**config.mk**
```make
export PLATFORM = asap7
export DESIGN_NAME = muldiv_unit
export DESIGN_NICKNAME = d
export VERILOG_FILES = /design/src/rtl/muldiv_pkg.sv /design/src/rtl/muldiv_datapath.sv /design/src/rtl/muldiv_unit.sv
export SDC_FILE = /design/constraint.sdc
export NUM_CORES = 1
export LEC_CHECK = 0
export BUFFER_PORTS_ARGS = -buffer_cell BUFx4_ASAP7_75t_R
export CAP_MARGIN = 20
export CORE_UTILIZATION = 50
export CORNER = BC
export CTS_CLUSTER_SIZE = 40
export DETAILED_ROUTE_END_ITERATION = 8
export PLACE_DENSITY_LB_ADDON = 0.12
export SETUP_SLACK_MARGIN = 30.0
export SYNTH_ARGS = -nofsm -noshare
export SYNTH_HDL_FRONTEND = slang
export SYNTH_SLANG_ARGS = --single-unit
```
**constraint.sdc**
```tcl
# times in ps, capacitances in fF
create_clock -name clk -period 720 [get_ports clk]
set_input_delay 144 -clock clk [delete_from_list [all_inputs] [get_ports clk]]
set_output_delay 144 -clock clk [all_outputs]
set_load 0.5 [all_outputs]
```
**src/rtl/muldiv_pkg.sv**
```systemverilog
// Shared encodings for the iterative multiply/divide unit. The ID-stage
// decoder imports this package so opcode values stay in one place.
package muldiv_pkg;

   localparam int OP_W = 3;

   typedef enum logic [OP_W-1:0] {
      OP_MULT  = 3'd0,
      OP_MULTU = 3'd1,
      OP_DIV   = 3'd2,
      OP_DIVU  = 3'd3,
      OP_MTHI  = 3'd4,
      OP_MTLO  = 3'd5
   } muldiv_op_e;

   typedef enum logic [1:0] {
      IDLE = 2'd0,
      CALC = 2'd1,
      FIX  = 2'd2
   } state_e;

   // True for the ops that run through the iterative datapath
   function automatic logic is_muldiv(input logic [OP_W-1:0] op);
      return (op == OP_MULT) || (op == OP_MULTU) ||
             (op == OP_DIV)  || (op == OP_DIVU);
   endfunction

endpackage

```
**src/rtl/muldiv_datapath.sv**
```systemverilog
// Accumulator and per-bit step for shift-add multiply / restoring divide,
// plus the sign fix-up that produces the final HI/LO values.
module muldiv_datapath
   import muldiv_pkg::*;
#(
   parameter int WIDTH = 32
) (
   input  logic             clk,
   input  logic             rst,
   input  logic             load,
   input  logic             step,
   input  logic [OP_W-1:0]  op,
   input  logic [WIDTH-1:0] op_a,
   input  logic [WIDTH-1:0] op_b,
   output logic [WIDTH-1:0] res_hi,
   output logic [WIDTH-1:0] res_lo,
   output logic             div0
);

   // Multiply: acc = {partial product, remaining multiplier bits}, opnd = multiplicand.
   // Divide:   acc = {remainder, dividend/quotient bits},          opnd = divisor.
   logic [2*WIDTH-1:0] acc;
   logic [WIDTH-1:0]   opnd;
   logic               is_div;
   logic               sgn_q;
   logic               sgn_r;

   logic               signed_op;
   logic [WIDTH-1:0]   mag_a;
   logic [WIDTH-1:0]   mag_b;

   logic [WIDTH:0]     mul_sum;
   logic [2*WIDTH-1:0] mul_next;
   logic               div_ok;
   logic [WIDTH-1:0]   div_rem;
   logic [2*WIDTH-1:0] div_next;

   logic [2*WIDTH-1:0] prod;
   logic [WIDTH-1:0]   q_mag;
   logic [WIDTH-1:0]   r_mag;
   logic [WIDTH-1:0]   quot;
   logic [WIDTH-1:0]   rem;

   // Operand magnitudes at issue; unsigned ops pass straight through
   always_comb begin
      signed_op = (op == OP_MULT) || (op == OP_DIV);
      mag_a     = (signed_op && op_a[WIDTH-1]) ? -op_a : op_a;
      mag_b     = (signed_op && op_b[WIDTH-1]) ? -op_b : op_b;
   end

   // One iteration of each algorithm; the FSM picks which one is latched
   always_comb begin
      mul_sum  = {1'b0, acc[2*WIDTH-1:WIDTH]} + (acc[0] ? {1'b0, opnd} : '0);
      mul_next = {mul_sum, acc[WIDTH-1:1]};
      // Shifted remainder is WIDTH+1 bits; when it is >= divisor the
      // difference is below the divisor, so its low WIDTH bits are exact.
      div_ok   = acc[2*WIDTH-1:WIDTH-1] >= {1'b0, opnd};
      div_rem  = acc[2*WIDTH-2:WIDTH-1] - opnd;
      div_next = {(div_ok ? div_rem : acc[2*WIDTH-2:WIDTH-1]), acc[WIDTH-2:0], div_ok};
   end

   // Sign fix-up. With a zero divisor the quotient is forced to all ones;
   // the remainder already equals |a| and re-signing it restores op_a.
   always_comb begin
      prod   = sgn_q ? -acc : acc;
      q_mag  = acc[WIDTH-1:0];
      r_mag  = acc[2*WIDTH-1:WIDTH];
      quot   = sgn_q ? -q_mag : q_mag;
      rem    = sgn_r ? -r_mag : r_mag;
      res_hi = is_div ? rem : prod[2*WIDTH-1:WIDTH];
      res_lo = is_div ? (div0 ? '1 : quot) : prod[WIDTH-1:0];
   end

   // Operand capture on issue, then one step per CALC cycle
   always_ff @(posedge clk or posedge rst) begin
      if (rst) begin
         acc    <= '0;
         opnd   <= '0;
         is_div <= 1'b0;
         sgn_q  <= 1'b0;
         sgn_r  <= 1'b0;
         div0   <= 1'b0;
      end else if (load) begin
         is_div <= (op == OP_DIV) || (op == OP_DIVU);
         sgn_q  <= signed_op & (op_a[WIDTH-1] ^ op_b[WIDTH-1]);
         sgn_r  <= signed_op & op_a[WIDTH-1];
         div0   <= (op == OP_DIV || op == OP_DIVU) && (op_b == '0);
         if (op == OP_DIV || op == OP_DIVU) begin
            acc  <= {{WIDTH{1'b0}}, mag_a};
            opnd <= mag_b;
         end else begin
            acc  <= {{WIDTH{1'b0}}, mag_b};
            opnd <= mag_a;
         end
      end else if (step) begin
         acc <= is_div ? div_next : mul_next;
      end
   end

endmodule

```
**src/rtl/muldiv_unit.sv**
```systemverilog
// Iterative multiply/divide unit with architectural HI/LO registers.
// Control FSM and iteration counter live here; arithmetic is in the datapath.
module muldiv_unit
   import muldiv_pkg::*;
#(
   parameter int WIDTH = 32,
   parameter int CNT_W = $clog2(WIDTH)
) (
   input  logic             clk,
   input  logic             rst,
   input  logic             start,
   input  logic [2:0]       op,
   input  logic [WIDTH-1:0] op_a,
   input  logic [WIDTH-1:0] op_b,
   input  logic             flush,
   output logic             busy,
   output logic             done,
   output logic             div0,
   output logic [WIDTH-1:0] hi,
   output logic [WIDTH-1:0] lo
);

   state_e           state;
   logic [CNT_W-1:0] cnt;
   logic             load;
   logic             step;
   logic [WIDTH-1:0] res_hi;
   logic [WIDTH-1:0] res_lo;
   logic             dp_div0;

   // Datapath strobes; a flush in the same cycle wins over a new issue
   always_comb begin
      load = (state == IDLE) && start && !flush && is_muldiv(op);
      step = (state == CALC) && !flush;
   end

   assign busy = (state != IDLE);

   muldiv_datapath #(.WIDTH(WIDTH)) u_dp (
      .clk    (clk),
      .rst    (rst),
      .load   (load),
      .step   (step),
      .op     (op),
      .op_a   (op_a),
      .op_b   (op_b),
      .res_hi (res_hi),
      .res_lo (res_lo),
      .div0   (dp_div0)
   );

   // Control FSM: issue, WIDTH iterations, fix-up and HI/LO write-back
   always_ff @(posedge clk or posedge rst) begin
      if (rst) begin
         state <= IDLE;
         cnt   <= '0;
         hi    <= '0;
         lo    <= '0;
         done  <= 1'b0;
         div0  <= 1'b0;
      end else begin
         done <= 1'b0;
         div0 <= 1'b0;
         if (flush) begin
            state <= IDLE;
         end else begin
            case (state)
               IDLE: if (start) begin
                  case (muldiv_op_e'(op))
                     OP_MULT, OP_MULTU, OP_DIV, OP_DIVU: begin
                        cnt   <= '0;
                        state <= CALC;
                     end
                     OP_MTHI: hi <= op_a;
                     OP_MTLO: lo <= op_a;
                     default: ;
                  endcase
               end
               CALC: begin
                  cnt <= cnt + 1'b1;
                  if (cnt == CNT_W'(WIDTH-1)) state <= FIX;
               end
               FIX: begin
                  hi    <= res_hi;
                  lo    <= res_lo;
                  done  <= 1'b1;
                  div0  <= dp_div0;
                  state <= IDLE;
               end
               default: state <= IDLE;
            endcase
         end
      end
   end

endmodule

```
==> impl_metrics.env, run 1 <==
export IMPL_start_kind="flip-flop"
export IMPL_grtUsageTotal=0.1511
export IMPL_synth_compound_area_frac=0.2920
export IMPL_dieArea_sq_um=648.2
export IMPL_synthTopCellsByArea="DFFASRHQNx1 (24%), XNOR2x2 (11%), AO21x1 (8.3%)"
export IMPL_status="finished, final reports clean"
export IMPL_port_buffer_count=137
export IMPL_ys_flop_type="DFFASRHQNx1"
export IMPL_hold_end="hi[11]"
export IMPL_fin_area_sq_um=298.1
export IMPL_drcViolationCount=0
export IMPL_synthDistinctLibCells=45
export IMPL_wire_per_inst_microns=3.233
export IMPL_dp_slack_ps=253.9
export IMPL_placeableCoreArea_sq_um=542.9
export IMPL_maxCapViolCount=0
export IMPL_final_cells=2578
export IMPL_area_delta_synth_final_pct=8.323
export IMPL_cp_max_fo=36
export IMPL_vias_per_cell=8.900
export IMPL_drt_pre_antenna_iters=4
export IMPL_num_rows=86
export IMPL_r2r_end="u_dp.acc[35]"
export IMPL_critical_path_top_delay_family="compound AO/OA/AOI/OAI gates"
export IMPL_fp_dieW_microns=25.46
export IMPL_cpPeakStageDelay_ps=89
export IMPL_maxSlewHeadroom=0.1100
export IMPL_cp_data_required_time_ps=778
export IMPL_hold_buffers=0
export IMPL_netlist_area_sq_um=275.2
export IMPL_cts_resized=0
export IMPL_ff2ff_path_depth=10
export IMPL_synth_warnings=1
export IMPL_critical_path_class="reg -> reg"
export IMPL_ios=138
export IMPL_htree_num_levels=4
export IMPL_cts_root_buf="BUFx8"
export IMPL_die_y_microns=25.46
export IMPL_tritoncts="done"
export IMPL_drt_iter0_drc=691
export IMPL_ys_seq_area_frac=0.2383
export IMPL_cts_buffers=17
export IMPL_finClkSkew_ps=6.827
export IMPL_syn_avg_cell_area_sq_um=0.1234
export IMPL_synth_comb_area_leader="compound AO/OA/AOI/OAI gates"
export IMPL_synth_top_area_frac=0.2383
export IMPL_powerDensity_nw_per_um2=11210
export IMPL_synthSimpleGateAreaFrac=0.2255
export IMPL_power_uw=3343
export IMPL_crit_buf_inv=1
export IMPL_hp_class="reg -> reg"
export IMPL_holdCritStartpoint="hi[11]"
export IMPL_p_leak_uw=0.1892
export IMPL_min_period_ps=470.1
export IMPL_worstPathArrival_ps=528
export IMPL_dp_hpwl_mm=6.400
export IMPL_detail_route_antenna_nets=0
export IMPL_clkTransAtPathRegs_ps=11
export IMPL_clockBufferDepth=2
export IMPL_async_flop_share=1.000
export IMPL_synth_top_cell_by_area="DFFASRHQNx1"
export IMPL_grt_pass1_wl_mm=11.86
export IMPL_drt_wl_total_mm=8.334
export IMPL_grt_pass1_vias=18830
export IMPL_tightest_slew_ps=284.8
export IMPL_cp_common_cell="OA211x2"
export IMPL_slowest_stage="AO221x1"
export IMPL_synth_xor_area_share=0.1540
export IMPL_diodes=0
export IMPL_ys_seq_elements=173
export IMPL_worstSetupEndpointType="flip-flop"
export IMPL_place_congestion=0.6457
export IMPL_fmax_ghz=2.127
export IMPL_initial_core_util=0.5069
export IMPL_tns_ps=0
export IMPL_crit_chain="INVx1 -> AND2x2 -> MAJx2 -> AOI221x1 -> OA211x2 -> OAI21x1 -> AO221x1 -> OA211x2 -> OR3x1 -> AO32x1"
export IMPL_drive_gt1_frac=0.4098
export IMPL_synthAdderAreaFrac=0.01626
export IMPL_hold_viol_final=0
export IMPL_num_vias=22940
export IMPL_post_route_period_util=0.6529
export IMPL_dp_cells=2547
export IMPL_postSynthCellCount=2231
export IMPL_layout_setup_ws_ps=249.9
export IMPL_vdd_drop_max_mv=4.048
export IMPL_dpl_cell_area_sq_um=289.9
export IMPL_worstHoldPathCells=1
export IMPL_postCtsSetupBuffers=0
export IMPL_final_max_slew_viol_count=0
export IMPL_grt_max_degree=87
export IMPL_grt_ovfl_total=0
export IMPL_clk_latency_ps=65
export IMPL_rsz0062_at_grt="false"
export IMPL_rrSetupSlack_ps=250
export IMPL_nNetsFinal=2467
export IMPL_setup_viol=0
export IMPL_cts_sinks=173
export IMPL_rr_startpoint="u_dp.acc[40]"
-- cells by family after synthesis --
logic type / after synthesis
adders and majority gates: 33
and+or+nand+nor: 687
xor gates and xnor gates: 264
buffers and inverters: 345
other: 1
AOI/OAI and AO/OA: 728
DFF: 173
-- registers in the layout, summed over array words and instances (netlist names) --
register / count
u_dp.opnd: 32
cnt: 5
u_dp.sgn_r: 1
lo: 32
u_dp.acc: 64
done: 1
u_dp.is_div: 1
hi: 32
state: 2
u_dp.sgn_q: 1
u_dp.div0: 1
div0: 1
-- stage by stage --
stage	hold WS (ps)	util
detailed placement	40.52	0.5340
global placement	40.64	0.5336
CTS	40.73	0.5491
floorplan	38.04	-
finish	41.57	0.5491
global route	42.25	0.5491
-- layout make-up --
class | instances | area (sq um)
Clock buffer | 19 | 5.715
Tie cell | 173 | 7.567
Timing Repair Buffer | 147 | 15.03
Tap cell | 172 | 5.016
Fill cell | 2920 | 244.8
Sequential cell | 173 | 65.58
Clock inverter | 12 | 2.449
Multi-Input combinational cell | 1712 | 189.2
Inverter | 170 | 7.494
-- synthesized netlist by cell type, types with 5 or more instances --
| master | number |
|---|---|
| OA211x2 | 94 |
| XOR2x2 | 65 |
| MAJx2 | 31 |
| OA22x2 | 19 |
| OR3x1 | 66 |
| AND3x1 | 77 |
| INVx1 | 168 |
| AO221x1 | 32 |
| AOI22x1 | 8 |
| NOR2x1 | 110 |
| AO21x1 | 260 |
| AO211x2 | 6 |
| AO222x2 | 11 |
| AND4x1 | 33 |
| AND2x2 | 186 |
| XNOR2x2 | 197 |
| AOI21x1 | 39 |
| AND5x1 | 14 |
| AO22x1 | 18 |
| AO32x1 | 32 |
| BUFx2 | 170 |
| OR2x2 | 44 |
| AOI221x1 | 5 |
| OR4x1 | 16 |
| OAI22x1 | 7 |
| NAND2x1 | 126 |
| AOI211x1 | 6 |
| OAI21x1 | 41 |
| OA21x2 | 141 |
| OR5x1 | 8 |
| DFFASRHQNx1 | 173 |
-- how the worst max path moves through the flow --
stage	end	cells after the start	slack (ps)	startpoint
after detailed placement	u_dp.acc[10]	9	254	op[2]
after CTS	u_dp.acc[35]	10	269	u_dp.acc[40]
after global routing	u_dp.acc[35]	10	240	u_dp.acc[40]
after global placement	cnt[4]	9	255	op[2]
final	u_dp.acc[35]	10	250	u_dp.acc[40]
after floorplan	cnt[0]	1	250	rst
-- where the power goes --
group	total [uW]	internal, uW	switching, uW
registers	776	504	272
clock network	420	241	179
logic	2150	1210	938
total	3340	1950	1390
-- placed cells by master (no fill, tap or decap), drive strengths merged, types with 6 or more instances in the layout --
cell type	synthesis	final
OA211	94	94
AO211	6	6
CKINVDC	0	6
INV	170	176
AO21	260	260
NAND2	126	126
AO222	11	11
AOI22	8	8
BUF	175	166
AO221	32	32
XOR2	65	65
OR2	44	44
AO32	32	32
OR4	17	17
OA22	19	19
OA21	141	141
AND4	33	33
TIEHI	1	173
NOR2	110	110
OAI21	41	41
AND5	15	15
OR5	8	8
AO22	18	18
OAI22	7	7
DFFASRHQN	173	173
OR3	66	66
XNOR2	199	199
AND3	77	77
MAJ	31	31
AND2	186	186
AOI21	39	39
AOI211	6	6
-- routing by layer --
metal | up-vias | GRT usage | routed length [microns]
M6 | 0 | 0 | 0
M1 | 7923 | - | -
M2 | 12900 | 0.3755 | 3105
M7 | - | 0 | 0
M4 | 149 | 0.06190 | 1296
M3 | 1972 | 0.2811 | 3788
M5 | 2 | 0.02302 | 144
Power figures use the tool's default switching activity.
==> run 2, diff against run 1 <==
Clock period 720 ps to 380 ps, I/O delays scaled along.
==> run 2 against run 1 <==
  * Global-route usage increased by 0.52 points
  * Sequential cell count is the same
  * Clock skew decreased by 0.66 ps
  * Clock power increased by 96%
  * Clock-buffer cell count shrank 1
  * Final cell count up 4.7%
  * Non-clock buffer count up 119
  * Sequential power rose by 64%
  * Largest power group unchanged
==> impl_metrics.env, run 2 (synthesis results as in run 1) <==
export IMPL_status="finished, final reports clean"
export IMPL_wl_m3_mm=3.988
export IMPL_final_common_cell="AO21x1"
export IMPL_p_leak_uw=0.2031
export IMPL_final_max_slew_viol_count=0
export IMPL_num_vias=23750
export IMPL_wl_m2_mm=3.014
export IMPL_wl_m4_mm=1.445
export IMPL_die_y_microns=25.46
export IMPL_num_rows=86
export IMPL_placeableCoreArea_sq_um=542.9
export IMPL_cts_sinks=173
export IMPL_rrSetupSlack_ps=28
export IMPL_slowest_stage="DFFASRHQNx1"
export IMPL_cp_max_fo=23
export IMPL_worstPathArrival_ps=409
export IMPL_grt_pass1_wl_mm=12.26
export IMPL_hold_viol_final=0
export IMPL_powerDensity_nw_per_um2=21190
export IMPL_swShare=0.4138
export IMPL_crit_end="u_dp.acc[35]"
export IMPL_cts_buffers=17
export IMPL_cpPeakStageDelay_ps=53
export IMPL_grtUsageTotal=0.1563
export IMPL_p_seq_frac=0.194
export IMPL_ff2ff_path_depth=11
export IMPL_startpoint="u_dp.opnd[1]"
export IMPL_diodes=0
export IMPL_crit_buf_inv=2
export IMPL_drcViolationCount=0
export IMPL_hp_class="in -> async"
export IMPL_cp_data_required_time_ps=437
export IMPL_crit_chain="INVx1 -> AO22x1 -> AOI221x1 -> OAI21x1 -> OA211x2 -> OAI21x1 -> AO221x1 -> BUFx6f -> OA211x2 -> OR3x1 -> AO32x1"
export IMPL_regArea_sq_um=65.58
export IMPL_clockBufferDepth=2
export IMPL_initial_core_util=0.5069
export IMPL_maxCapViolCount=0
export IMPL_fin_util=0.5714
export IMPL_cts_root_buf="BUFx8"
export IMPL_vias_per_cell=8.804
export IMPL_dp_slack_ps=13.79
export IMPL_pwr_share_comb=0.681
export IMPL_final_cell_mix="AO21x1 (257), XNOR2x2 (197), AND2x2 (186)"
export IMPL_setup_viol=0
export IMPL_clkTransAtPathRegs_ps=13
export IMPL_place_congestion=0.6320
export IMPL_drt_pre_antenna_iters=6
export IMPL_grt_ovfl_total=0
export IMPL_path_depth=11
export IMPL_ios=138
export IMPL_fp_dieW_microns=25.46
export IMPL_finClkSkew_ps=6.168
export IMPL_grt_pass1_vias=19810
export IMPL_port_buffer_count=137
export IMPL_drt_iter0_drc=642
export IMPL_dieArea_sq_um=648.2
export IMPL_hold_buffers=0
export IMPL_rr_startpoint="u_dp.opnd[1]"
export IMPL_maxSlewHeadroom=0.2994
export IMPL_tns_ps=0
export IMPL_start_kind="flip-flop"
export IMPL_tritoncts="done"
export IMPL_p_clk_frac=0.125
export IMPL_dp_hpwl_mm=6.744
export IMPL_worstSetupEndpointType="flip-flop"
export IMPL_multiInputGateArea_sq_um=189.4
export IMPL_largest_register="u_dp.acc"
export IMPL_tightest_slew_ps=224.2
export IMPL_htree_num_levels=4
export IMPL_rsz0062_at_grt="true"
export IMPL_vdd_drop_max_mv=7.523
export IMPL_nFillCells=2932
export IMPL_fmax_ghz=2.843
export IMPL_wire_per_inst_microns=3.182
export IMPL_post_route_period_util=0.9256
export IMPL_min_period_ps=351.7
export IMPL_nNetsFinal=2586
export IMPL_detail_route_antenna_nets=0
export IMPL_critical_path_top_delay_family="compound AO/OA/AOI/OAI gates"
export IMPL_largest_reg_flops=64
export IMPL_critical_path_class="reg -> reg"
export IMPL_drt_wl_total_mm=8.585
export IMPL_clk_latency_ps=64
export IMPL_layout_setup_ws_ps=28.28
export IMPL_internal_power_uw=3852
export IMPL_r2r_end="u_dp.acc[35]"
export IMPL_switchingPower_uw=2720
export IMPL_area_delta_synth_final_pct=12.72
export IMPL_grt_max_degree=88
export IMPL_drive_gt1_frac=0.4414
run 2: cell count changes in the layout (fill, tap and decap cells not counted), sizes merged:
| cell | previous run | this run |
|---|---|---|
| INV | 176 | 177 |
| BUF | 166 | 284 |
| CKINVDC | 6 | 7 |
run 2: layout make-up:
class / count / area share
clock inverter: 14 / 0.009823
timing repair buffer: 266 / 0.08550
multi-input combinational: 1712 / 0.6105
tie: 173 / 0.02439
clock buffer: 18 / 0.01786
sequential: 173 / 0.2114
inverter: 170 / 0.02430
tap: 172 / 0.01617
run 2: worst min-delay path by stage:
stage | startpoint | slack, ps | end | cells after the start
after CTS | op_a[30] | 38 | u_dp.opnd[30] | 3
after global routing | op_a[30] | 39 | u_dp.opnd[30] | 3
final | rst | 38 | lo[19] | 2
after floorplan | hi[11] | 38 | hi[11] | 1
after global placement | hi[22] | 39 | hi[22] | 1
after detailed placement | hi[22] | 40 | hi[22] | 1
run 2: power by group through the flow:
stage	registers (uW)	logic (uW)	clock network, uW
after floorplan	1120	3770	0
after CTS	1280	4350	825
after global routing	1290	4600	851
final	1270	4480	822
after detailed placement	1310	4310	0
after global placement	1300	4290	0
run 2: timing repair:
item	CTS	global route
pin swaps	0	11
gates resized for setup	0	14
setup buffers	4	28
setup endpoints to repair	19	29
run 2: layer usage:
layer	track usage	vias up	part of all wire
M1	-	8162	-
M2	0.3727	13280	0.35
M3	0.3000	2163	0.46
M4	0.06831	144	0.17
M5	0.02439	2	0.016
M6	0	0	0
M7	0	-	0
run 2: metrics by stage:
stage | std cells | total power (uW) | cell area, sq um | hold slack [ps]
global route | 2698 | 6743 | 310.2 | 38.78
CTS | 2670 | 6454 | 307.2 | 37.61
detailed placement | 2634 | 5617 | 298.2 | 39.78
finish | 2698 | 6572 | 310.2 | 37.93
floorplan | 2403 | 4896 | 283.6 | 38.04
global placement | 2633 | 5590 | 298.0 | 39.30
